--- src/rtl/swapping.sv ---
// Flip-flop memory of 2**N words with a read port, a write port and a swap engine that
// exchanges two words. Defining SWAP_FAST_EN gives a single-edge swap with no busy port.
module swapping #(
    parameter int N    = 3,
    parameter int BITS = 8
) (
    input  logic            clk,
    input  logic            rstn,
    input  logic            swap,
    input  logic            w_en,
    input  logic [N-1:0]    A_addr,
    input  logic [N-1:0]    B_addr,
    input  logic [N-1:0]    w_addr,
    input  logic [BITS-1:0] w_data,
    input  logic [N-1:0]    r_addr,
    output logic [BITS-1:0] r_data
`ifndef SWAP_FAST_EN
    ,
    output logic            busy
`endif
);

    localparam int DEPTH = 2 ** N;

    logic [DEPTH-1:0][BITS-1:0] mem;

    assign r_data = mem[r_addr];

`ifdef SWAP_FAST_EN

    // Both words are exchanged on the same edge; a write on that edge is lost.
    always_ff @(posedge clk or negedge rstn) begin
        if (!rstn) begin
            mem <= '0;
        end else if (swap) begin
            mem[A_addr] <= mem[B_addr];
            mem[B_addr] <= mem[A_addr];
        end else if (w_en) begin
            mem[w_addr] <= w_data;
        end
    end

`else

    typedef enum logic [1:0] {
        IDLE   = 2'd0,
        S_LOAD = 2'd1,
        S_MOVE = 2'd2
    } state_t;

    state_t          state, state_nxt;
    logic [BITS-1:0] temp;
    logic [N-1:0]    b_lat;
    logic            do_accept, do_move, do_write;

    always_ff @(posedge clk or negedge rstn) begin
        if (!rstn) state <= IDLE;
        else       state <= state_nxt;
    end

    // S_LOAD and the unused encoding fall through to IDLE with no memory update.
    always_comb begin
        state_nxt = IDLE;
        do_accept = 1'b0;
        do_move   = 1'b0;
        do_write  = 1'b0;
        case (state)
            IDLE: begin
                if (swap) begin
                    do_accept = 1'b1;
                    state_nxt = S_MOVE;
                end else if (w_en) begin
                    do_write = 1'b1;
                end
            end
            S_MOVE:  do_move = 1'b1;
            default: state_nxt = IDLE;
        endcase
    end

    // Only the B address is needed after acceptance; A is consumed on the accept edge.
    always_ff @(posedge clk or negedge rstn) begin
        if (!rstn) begin
            mem   <= '0;
            temp  <= '0;
            b_lat <= '0;
        end else begin
            if (do_accept) begin
                b_lat       <= B_addr;
                temp        <= mem[A_addr];
                mem[A_addr] <= mem[B_addr];
            end
            if (do_move)  mem[b_lat]  <= temp;
            if (do_write) mem[w_addr] <= w_data;
        end
    end

    assign busy = (state != IDLE);

`endif

endmodule

--- config.mk ---
export PLATFORM = ihp-sg13g2
export DESIGN_NAME = swapping
export DESIGN_NICKNAME = d
export VERILOG_FILES = /design/src/rtl/swapping.sv
export SDC_FILE = /design/constraint.sdc
export NUM_CORES = 1
export LEC_CHECK = 0
export ABC_CLOCK_PERIOD_IN_PS = 3150
export BUFFER_PORTS_ARGS = -buffer_cell sg13g2_buf_4
export CAP_MARGIN = 20
export CORE_UTILIZATION = 65
export CTS_CLUSTER_DIAMETER = 60
export DETAILED_ROUTE_END_ITERATION = 12
export PLACE_DENSITY = 0.87
export REMOVE_ABC_BUFFERS = 1
export SLEW_MARGIN = 20
export SYNTH_ARGS = -nofsm -noshare
export SYNTH_HDL_FRONTEND = slang
export SYNTH_SLANG_ARGS = --single-unit
--- constraint.sdc ---
create_clock -name clk -period 3.15 [get_ports clk]
set_clock_uncertainty 0.2 [all_clocks]
set_input_delay 0.315 -clock clk [delete_from_list [all_inputs] [get_ports clk]]
set_output_delay 0.315 -clock clk [all_outputs]
set_load 0.005 [all_outputs]
==> results_dict.tcl, run 1 <==
set metrics [dict create \
    violations "fanout limit" \
    die_area_mm2 0.0279 \
    ys_ff_latch 76 \
    endpoint_kind "register" \
    gp_congestion 0.584 \
    drc 0 \
    nets 780 \
    io_buffers 32 \
    drtIter0Drc 904 \
    wirelength_um 30500 \
    cp_max_fo 8 \
    final-seq-area_mm2 0.00372 \
    path_buf_inv 4 \
    rows 34 \
    clock_latency_ps 350 \
    crit_chain "buf_1 > nor2b_1 > buf_1 > buf_1 > buf_1 > a21oi_1 > a221oi_1 > a21o_1" \
    maxCapViolations 0 \
    slew_headroom 0.735 \
    coreArea_mm2 0.0169 \
    start_kind "register" \
    synth_area_mm2 0.0113 \
    crit_arrival_ps 2100 \
    antenna_found_initial 0 \
    grt_pass1_wl_um 45400 \
    leakagePower_nw 397 \
    final_design_area_no_fill_mm2 0.0118 \
    grtUsageTotal 0.148 \
    drt-metal2-wl_um 12800 \
    cp_top_family "buffers and inverters" \
    power_per_cell_area_mw_per_mm2 357 \
    ios 33 \
    dp_hpwl_um 21800 \
    n_fill_cell 761 \
    vias 6386 \
    drv_fanout 1 \
    tritoncts "built" \
    die_height_um 167 \
    required_ps 3180 \
    outcome "finished, violations left" \
    crit_type "reg2reg" \
    die_w_um 167 \
    period_share 0.658 \
    grt_pass1_vias 5927 \
    initial_core_util 0.669 \
    grt_max_degree 17 \
    power_mw 4.21 \
    multi_input_area_mm2 0.00636 \
    slowest_stage "nor2b_1" \
    n_antenna_cell 0 \
    slowest_delay_ps 260 \
    finalSetupTns_ps 0 \
    rsz0062_at_grt "false" \
    drtPass1Iterations 4 \
    tapCellCount 0 \
    ys_warn_count 1 \
    htreeDepth 4 \
    wl_metal3_um 13000 \
    grt_remaining_overflow 0 \
    viasPerCell 8.42 \
    min_period_ps 2070 \
    holdWs_ps 12.0 \
    hold_path.class "in2reg" \
    wl_metal4_um 4370 \
    seq_area_frac_synth 0.329 \
    slew_viol_final 0 \
    cts_buffer_depth 2 \
    numCtsBuffers 17 \
    syn_avg_cell_area_um2 15.5 \
    post_drt_wl_per_cell_um 40.3 \
    clk_pin_slew_worst_paths_ps 30 \
    hold_violations 0 \
    netlist_instances 731 \
    ys_types 30 \
    antenna_left 0 \
    ir_drop_uv 4060 \
    place_area_mm2 0.0113 \
    drive_above_1_share 0.0765 \
    clock_sinks 76 \
    tightestPinTransition_ps 665 \
    area_growth_pct 4.44 \
    cp_common_cell "buf_1" \
    final-setup-viol-count 0 \
    root_buffer "buf_4" \
    fmax_ghz 0.483 \
]
## through the flow
| stage | setup slack [ps] | utilization | std cells |
|---|---|---|---|
| 6_report | 1080 | 0.699 | 758 |
| 5_1_grt | 993 | 0.699 | 758 |
| 4_1_cts | 1190 | 0.697 | 756 |
| 3_5_place_dp | 1120 | 0.670 | 733 |
| 3_3_place_gp | 1160 | 0.670 | 733 |
| 2_1_floorplan | 1320 | - | 633 |
## path summary, 6_finish.rpt
check | startpoint | slack [ps] | depth (start not counted) | end
max | state[1] | 1080 | 8 | mem[28]
min | w_data[5] | 10 | 3 | mem[21]
max reg2reg | state[1] | 1080 | 8 | mem[28]
min reg2reg | temp[1] | 120 | 2 | temp[1]
max in group asynchronous | rstn | 1600 | 5 | mem[28]
min in group asynchronous | rstn | 350 | 2 | mem[13]
## metal layers
layer / GRT usage / up-vias / share of wire
Metal3: 0.220 / 627 / 0.42
Metal1: - / 2778 / -
Metal4: 0.0242 / 44 / 0.14
Metal5: 0.00290 / - / 0.013
Metal2: 0.364 / 2937 / 0.42
## sequential cells by signal, summed over array words and instances (netlist names)
register / flops
temp: 8
state: 1
b_lat: 3
mem: 64
## layout make-up
cell class	count	share of cell area
clock buffers	17	0.0332
clock inverters	4	0.00184
inverters	53	0.0249
multi-input cells	504	0.538
flip-flops and latches	76	0.315
repair buffers	104	0.0866
## worst reg2reg max path, stage by stage (launching register included)
cell	delay, ps
dfrbpq_1	230
buf_1	200
nor2b_1	260
buf_1	190
buf_1	210
buf_1	230
a21oi_1	120
a221oi_1	170
a21o_1	150
## cells in the mapped netlist
master / instances / share of area
and2_1: 27 / 0.022
nand2b_1: 26 / 0.021
or3_1: 2 / 0.0022
nor3_1: 2 / 0.0016
a21o_1: 24 / 0.027
nand3_1: 2 / 0.0016
nand4_1: 1 / 0.00096
nor2_1: 44 / 0.028
and4_1: 2 / 0.0026
a21oi_1: 61 / 0.049
nor2_2: 1 / 0.00096
nor2b_1: 30 / 0.024
nand2_1: 55 / 0.035
nor4_2: 2 / 0.0039
mux2_1: 33 / 0.053
buf_8: 7 / 0.015
a221oi_1: 70 / 0.090
and3_1: 4 / 0.0045
or2_1: 2 / 0.0016
o21ai_1: 54 / 0.043
inv_4: 1 / 0.00096
buf_1: 49 / 0.031
a22oi_1: 12 / 0.012
dfrbpq_1: 76 / 0.33
nand3b_1: 9 / 0.010
buf_2: 36 / 0.029
mux4_1: 36 / 0.12
inv_1: 52 / 0.025
buf_4: 6 / 0.0077
nor3_2: 5 / 0.0072
## logic make-up (layout without fill, tap and decap cells)
family	Yosys count	after routing	synth area share
AND/OR/NAND/NOR	214	214	0.167
flip-flops	76	76	0.329
AO/OA/AOI/OAI	221	221	0.221
buffers and inverters	151	178	0.109
multiplexers	69	69	0.174
## power breakdown
group	switching [mW]	internal [mW]
combinational	0.614	0.718
clock	0.278	0.387
sequential	0.330	1.88
total	1.22	2.99
## timing repair
action                                 in CTS  in global routing
hold buffers                                2                  2
setup buffers                               0                  0
gates resized for setup                     0                  0
endpoints found under the hold margin       5                  2
## cells in the final DEF (no fill, tap or decap), types with 27 or more instances in the layout
cell,synthesis,layout
mux4_1,36,36
inv_1,52,56
nor2_1,44,44
buf_4,6,33
a221oi_1,70,70
mux2_1,33,33
dfrbpq_1,76,76
o21ai_1,54,54
a21oi_1,61,61
buf_1,49,68
nor2b_1,30,30
and2_1,27,27
nand2_1,55,55
(Power assumes the default switching activity.)
==> run 2: changes to the inputs <==
ABC_CLOCK_PERIOD_IN_PS = 1750   (was 3150)
CORE_UTILIZATION = 57   (was 65)
PLACE_DENSITY = 0.81   (was 0.87)
clock period = 1.75 ns   (was 3.15 ns; I/O delays follow)
==> run 2 against run 1 <==
Net effect:
- the flow still finishes with violations (fanout limit)
- first-iteration DRC count fell by 3.1%
- routed wire length up 7.2%
- critical path depth is 1 lower
==> results_dict.tcl, run 2 (synthesis results as in run 1) <==
set metrics [dict create \
    mostFrequentLayoutCells "89 x buf_1, 76 x dfrbpq_1, 70 x a221oi_1" \
    drtPass1Iterations 5 \
    clock_latency_ps 300 \
    hp-start "swap" \
    endpoint_kind "register" \
    min_period_ps 1720 \
    p_seq_frac 0.473 \
    top_layer "Metal5" \
    post_drt_wl_per_cell_um 40.9 \
    fin_util 0.662 \
    fmax_ghz 0.583 \
    ir_drop_uv 13500 \
    pwr-share-clk 0.238 \
    grt_pass1_wl_um 48400 \
    p_switching_mw 2.38 \
    slowest_stage "dlygate4sd3_1" \
    initial_core_util 0.593 \
    drtIter0Drc 876 \
    io_buffers 32 \
    cts_setup_buffers 0 \
    die_height_um 176 \
    viasPerCell 8.38 \
    path_buf_inv 3 \
    clock_sinks 76 \
    ios 33 \
    numCtsBuffers 17 \
    dpl.cell_count 768 \
    die_w_um 176 \
    hold_path.class "in2reg" \
    wl_metal3_um 14000 \
    cp_top_family "buffers and inverters" \
    crit_type "in2reg" \
    p_int_mw 6.08 \
    rr_worst_depth 6 \
    pwr-share-comb 0.290 \
    reg2reg_setup_slack_ps 70 \
    regMostFlops "mem" \
    start_kind "input port" \
    wirelength_um 32700 \
    die_area_mm2 0.0309 \
    stdcell_count 800 \
    largest_reg_flops 64 \
    wl_metal4_um 5210 \
    crit_chain "dlygate4sd3_1 > buf_4 > nand3b_1 > nand2b_2 > buf_1 > a221oi_1 > a21o_1" \
    vias 6704 \
    hold_violations 0 \
    grtUsageTotal 0.143 \
    drt-metal2-wl_um 13100 \
    swShare 0.281 \
    grt_remaining_overflow 0 \
    drc 0 \
    reg2reg_to "mem[28]" \
    clk_pin_slew_worst_paths_ps 30 \
    tritoncts "built" \
    min_to "temp[3]" \
    slew_viol_final 0 \
    n_antenna_cell 0 \
    violations "fanout limit" \
    outcome "finished, violations left" \
    cts_buffer_depth 2 \
    antenna_found_initial 0 \
    final-setup-viol-count 0 \
    grt_max_degree 17 \
    slowest_delay_ps 350 \
    area_growth_pct 11.7 \
    cp_max_fo 8 \
    final_common_cell "buf_1" \
    whs_path_depth 3 \
    rows 36 \
    dp_hpwl_um 23500 \
    drv_fanout 1 \
    coreArea_mm2 0.0191 \
    root_buffer "buf_8" \
    htreeDepth 4 \
    leakagePower_nw 495 \
    slew_headroom 0.843 \
    nets 822 \
    gp_congestion 0.615 \
    tapCellCount 0 \
    crit_arrival_ps 1700 \
    required_ps 1730 \
    antenna_left 0 \
    drive_above_1_share 0.0913 \
    worstReg2RegStart "state[1]" \
    grt_pass1_vias 6252 \
    rsz0062_at_grt "false" \
    power_per_cell_area_mw_per_mm2 670 \
    tightestPinTransition_ps 394 \
    maxCapViolations 0 \
    reg_top3 "mem (64), temp (8), b_lat (3)" \
    period_share 0.981 \
]
-- run 2: cell types whose count changed in the layout (fill, tap and decap cells not counted) --
cell	previous run	this run
buf_1	68	89
buf_16	0	16
buf_8	16	3
dlygate4sd3_1	4	11
buf_2	0	6
buf_4	33	38
nand2b_1	26	25
nand2b_2	0	1
-- run 2: how the worst max path moves through the flow --
stage / startpoint / cells after the start / slack [ps] / end
floorplan: state[1] / 4 / -80 / mem[16]
global placement: swap / 7 / 190 / mem[51]
detailed placement: A_addr[0] / 6 / 150 / mem[28]
CTS: A_addr[0] / 7 / 100 / mem[24]
global route: state[1] / 6 / 2 / mem[28]
finish: A_addr[0] / 7 / 30 / mem[28]
-- run 2: repair_timing --
action | 4_1_cts | 5_1_grt
hold buffers | 11 | 0
resized for setup | 0 | 1
setup endpoints to repair | 0 | 2
endpoints found under the hold margin | 66 | 0
-- run 2: power by group through the flow --
stage	Sequential (mW)	Combinational, mW	Clock [mW]
6_report	4.00	2.45	2.01
3_3_place_gp	3.92	2.28	0
4_1_cts	3.96	2.40	2.00
2_1_floorplan	3.75	1.67	0
3_5_place_dp	3.97	2.35	0
5_1_grt	4.06	2.64	2.08
-- run 2: routing by layer --
layer   vias up  global-route usage
Metal1     2870                   -
Metal5        -                   0
Metal2     3074               0.345
Metal3      692               0.218
Metal4       68              0.0251
-- run 2: tightest hold or removal path, stage by stage --
cell and delay (ps):
buf_4 70, nand2b_1 150, a22oi_1 110
-- run 2: final cells by class --
type / count / area, um^2
fillers: 907 / 6440
inverters: 53 / 294
multi-input cells: 504 / 6360
clock buffers: 17 / 749
repair buffers: 146 / 1480
clock inverters: 4 / 21.8
flip-flops and latches: 76 / 3720
-- run 2: per-stage QoR --
step	power (mW)	hold slack [ps]	setup slack, ps	cell area (um^2)	TNS, ps
6_report	8.46	53.5	33.6	12600	0
5_1_grt	8.78	47.8	1.83	12600	0
4_1_cts	8.37	27.5	97.9	12600	0
3_5_place_dp	6.33	96.1	152	11700	0
3_3_place_gp	6.20	88.0	194	11700	0
2_1_floorplan	5.42	72.0	-77.2	10400	-1670
==> run 3: changes to the inputs <==
CAP_MARGIN = 25   (was 20)
CELL_PAD_IN_SITES_DETAIL_PLACEMENT = 1   (was not set)
CELL_PAD_IN_SITES_GLOBAL_PLACEMENT = 2   (was not set)
CORE_UTILIZATION = 38   (was 57)
PLACE_DENSITY = 0.8   (was 0.81)
==> run 3 against run 2 <==
Net effect:
- the run still ends with fanout limit unresolved
- routed wire length grew 12%
- critical path depth unchanged
- sequential power grew 1%
- via count fell by 3.6%
- critical path type unchanged
- critical endpoint is now mem[37]
- highest routed layer unchanged
==> results_dict.tcl, run 3 (synthesis results as in run 1) <==
set metrics [dict create \
    outcome "finished, violations left" \
    violations "fanout limit" \
    start_kind "input port" \
    grt_max_degree 17 \
    p_seq_frac 0.473 \
    rsz0062_at_grt "false" \
    n_antenna_cell 0 \
    power_mw 8.57 \
    finalSetupTns_ps 0 \
    regMostFlops "mem" \
    drv_fanout 1 \
    ir_drop_uv 6760 \
    grt_remaining_overflow 0 \
    fin_util 0.435 \
    dpl.cell_count 782 \
    grt_pass1_vias 6382 \
    wirelength_um 36800 \
    drtIter0Drc 601 \
    root_buffer "buf_8" \
    die_w_um 208 \
    reg2reg_setup_slack_ps 140 \
    required_ps 1740 \
    crit_arrival_ps 1600 \
    stdcell_count 814 \
    clock_latency_ps 310 \
    power_per_cell_area_mw_per_mm2 674 \
    area_growth_pct 12.4 \
    swShare 0.289 \
    pwr-share-comb 0.293 \
    drt-metal2-wl_um 17500 \
    reg_top3 "mem (64), temp (8), b_lat (3)" \
    tapCellCount 0 \
    place_area_mm2 0.0118 \
    hold_violations 0 \
    p_switching_mw 2.48 \
    dp_slack_ps 173 \
    viasPerCell 7.94 \
    die_height_um 208 \
    gp_congestion 0.526 \
    htreeDepth 4 \
    wl_metal4_um 2670 \
    tightestPinTransition_ps 414 \
    pwr-share-clk 0.234 \
    largest_reg_flops 64 \
    crit_type "in2reg" \
    clock_sinks 76 \
    dp_hpwl_um 28100 \
    endpoint_kind "register" \
    holdWs_ps 45.2 \
    grtUsageTotal 0.116 \
    setup_slack_ps 134 \
    rows 45 \
    antenna_found_initial 0 \
    io_buffers 32 \
    fmax_ghz 0.619 \
    drc 0 \
    min_period_ps 1620 \
    maxCapViolations 0 \
    die_area_mm2 0.0431 \
    drive_above_1_share 0.0946 \
    final-setup-viol-count 0 \
    wl_metal3_um 16700 \
    p_int_mw 6.09 \
    initial_core_util 0.387 \
    slew_viol_final 0 \
    slew_headroom 0.835 \
    post_drt_wl_per_cell_um 45.2 \
    ios 33 \
    clk_pin_slew_worst_paths_ps 30 \
    hold_path.class "in2reg" \
    period_share 0.923 \
    grt_pass1_wl_um 53500 \
    drtPass1Iterations 5 \
    cp_max_fo 8 \
    vias 6464 \
    nets 836 \
    numCtsBuffers 17 \
    cts_buffer_depth 2 \
    final_common_cell "buf_1" \
    leakagePower_nw 1040 \
    tritoncts "built" \
    final_design_area_no_fill_mm2 0.0127 \
    coreArea_mm2 0.0292 \
    antenna_left 0 \
    mostFrequentLayoutCells "98 x buf_1, 76 x dfrbpq_1, 70 x a221oi_1" \
]
==> run 3: routing by layer <==
layer,share of wire,track usage
Metal2,0.47,0.282
Metal4,0.073,0.00991
Metal3,0.45,0.183
Metal5,0.00057,0
==> run 3: worst max-delay path: stages <==
cell and delay, ps:
dlygate4sd3_1 350, buf_4 90, buf_2 200, mux4_1 280, mux2_1 240, nand2b_1 120, a21o_1 130
==> run 3: cell type report <==
| cell class | instances | area [um^2] |
|---|---|---|
| fillers | 2019 | 16500 |
| multi-input cells | 504 | 6360 |
| flip-flops and latches | 76 | 3720 |
| repair buffers | 160 | 1570 |
| clock buffers | 17 | 749 |
| inverters | 53 | 294 |
| clock inverters | 4 | 21.8 |
==> run 3: repair_timing <==
item                                    in CTS  in global routing
setup buffers                                0                  0
endpoints found under the setup margin       0                  0
resized for setup                            0                  0
hold endpoints to repair                    68                  0
hold buffers                                11                  0
==> run 3: power by group through the flow <==
stage / clock (mW) / combinational [mW] / sequential [mW]
floorplan: 0 / 1.67 / 3.75
global placement: 0 / 2.41 / 3.99
detailed placement: 0 / 2.45 / 4.04
CTS: 2.01 / 2.48 / 4.03
global route: 2.08 / 2.72 / 4.12
finish: 2.00 / 2.51 / 4.05
==> run 3: worst paths after layout <==
path,startpoint,to,cells past startpoint
worst max-delay path,B_addr[1],mem[37],7
worst min-delay path,A_addr[2],temp[7],4
worst max register to register,state[1],mem[52],5
worst min register to register,temp[1],temp[1],2
max in group asynchronous,rstn,mem[18],4
min in group asynchronous,rstn,b_lat[2],2
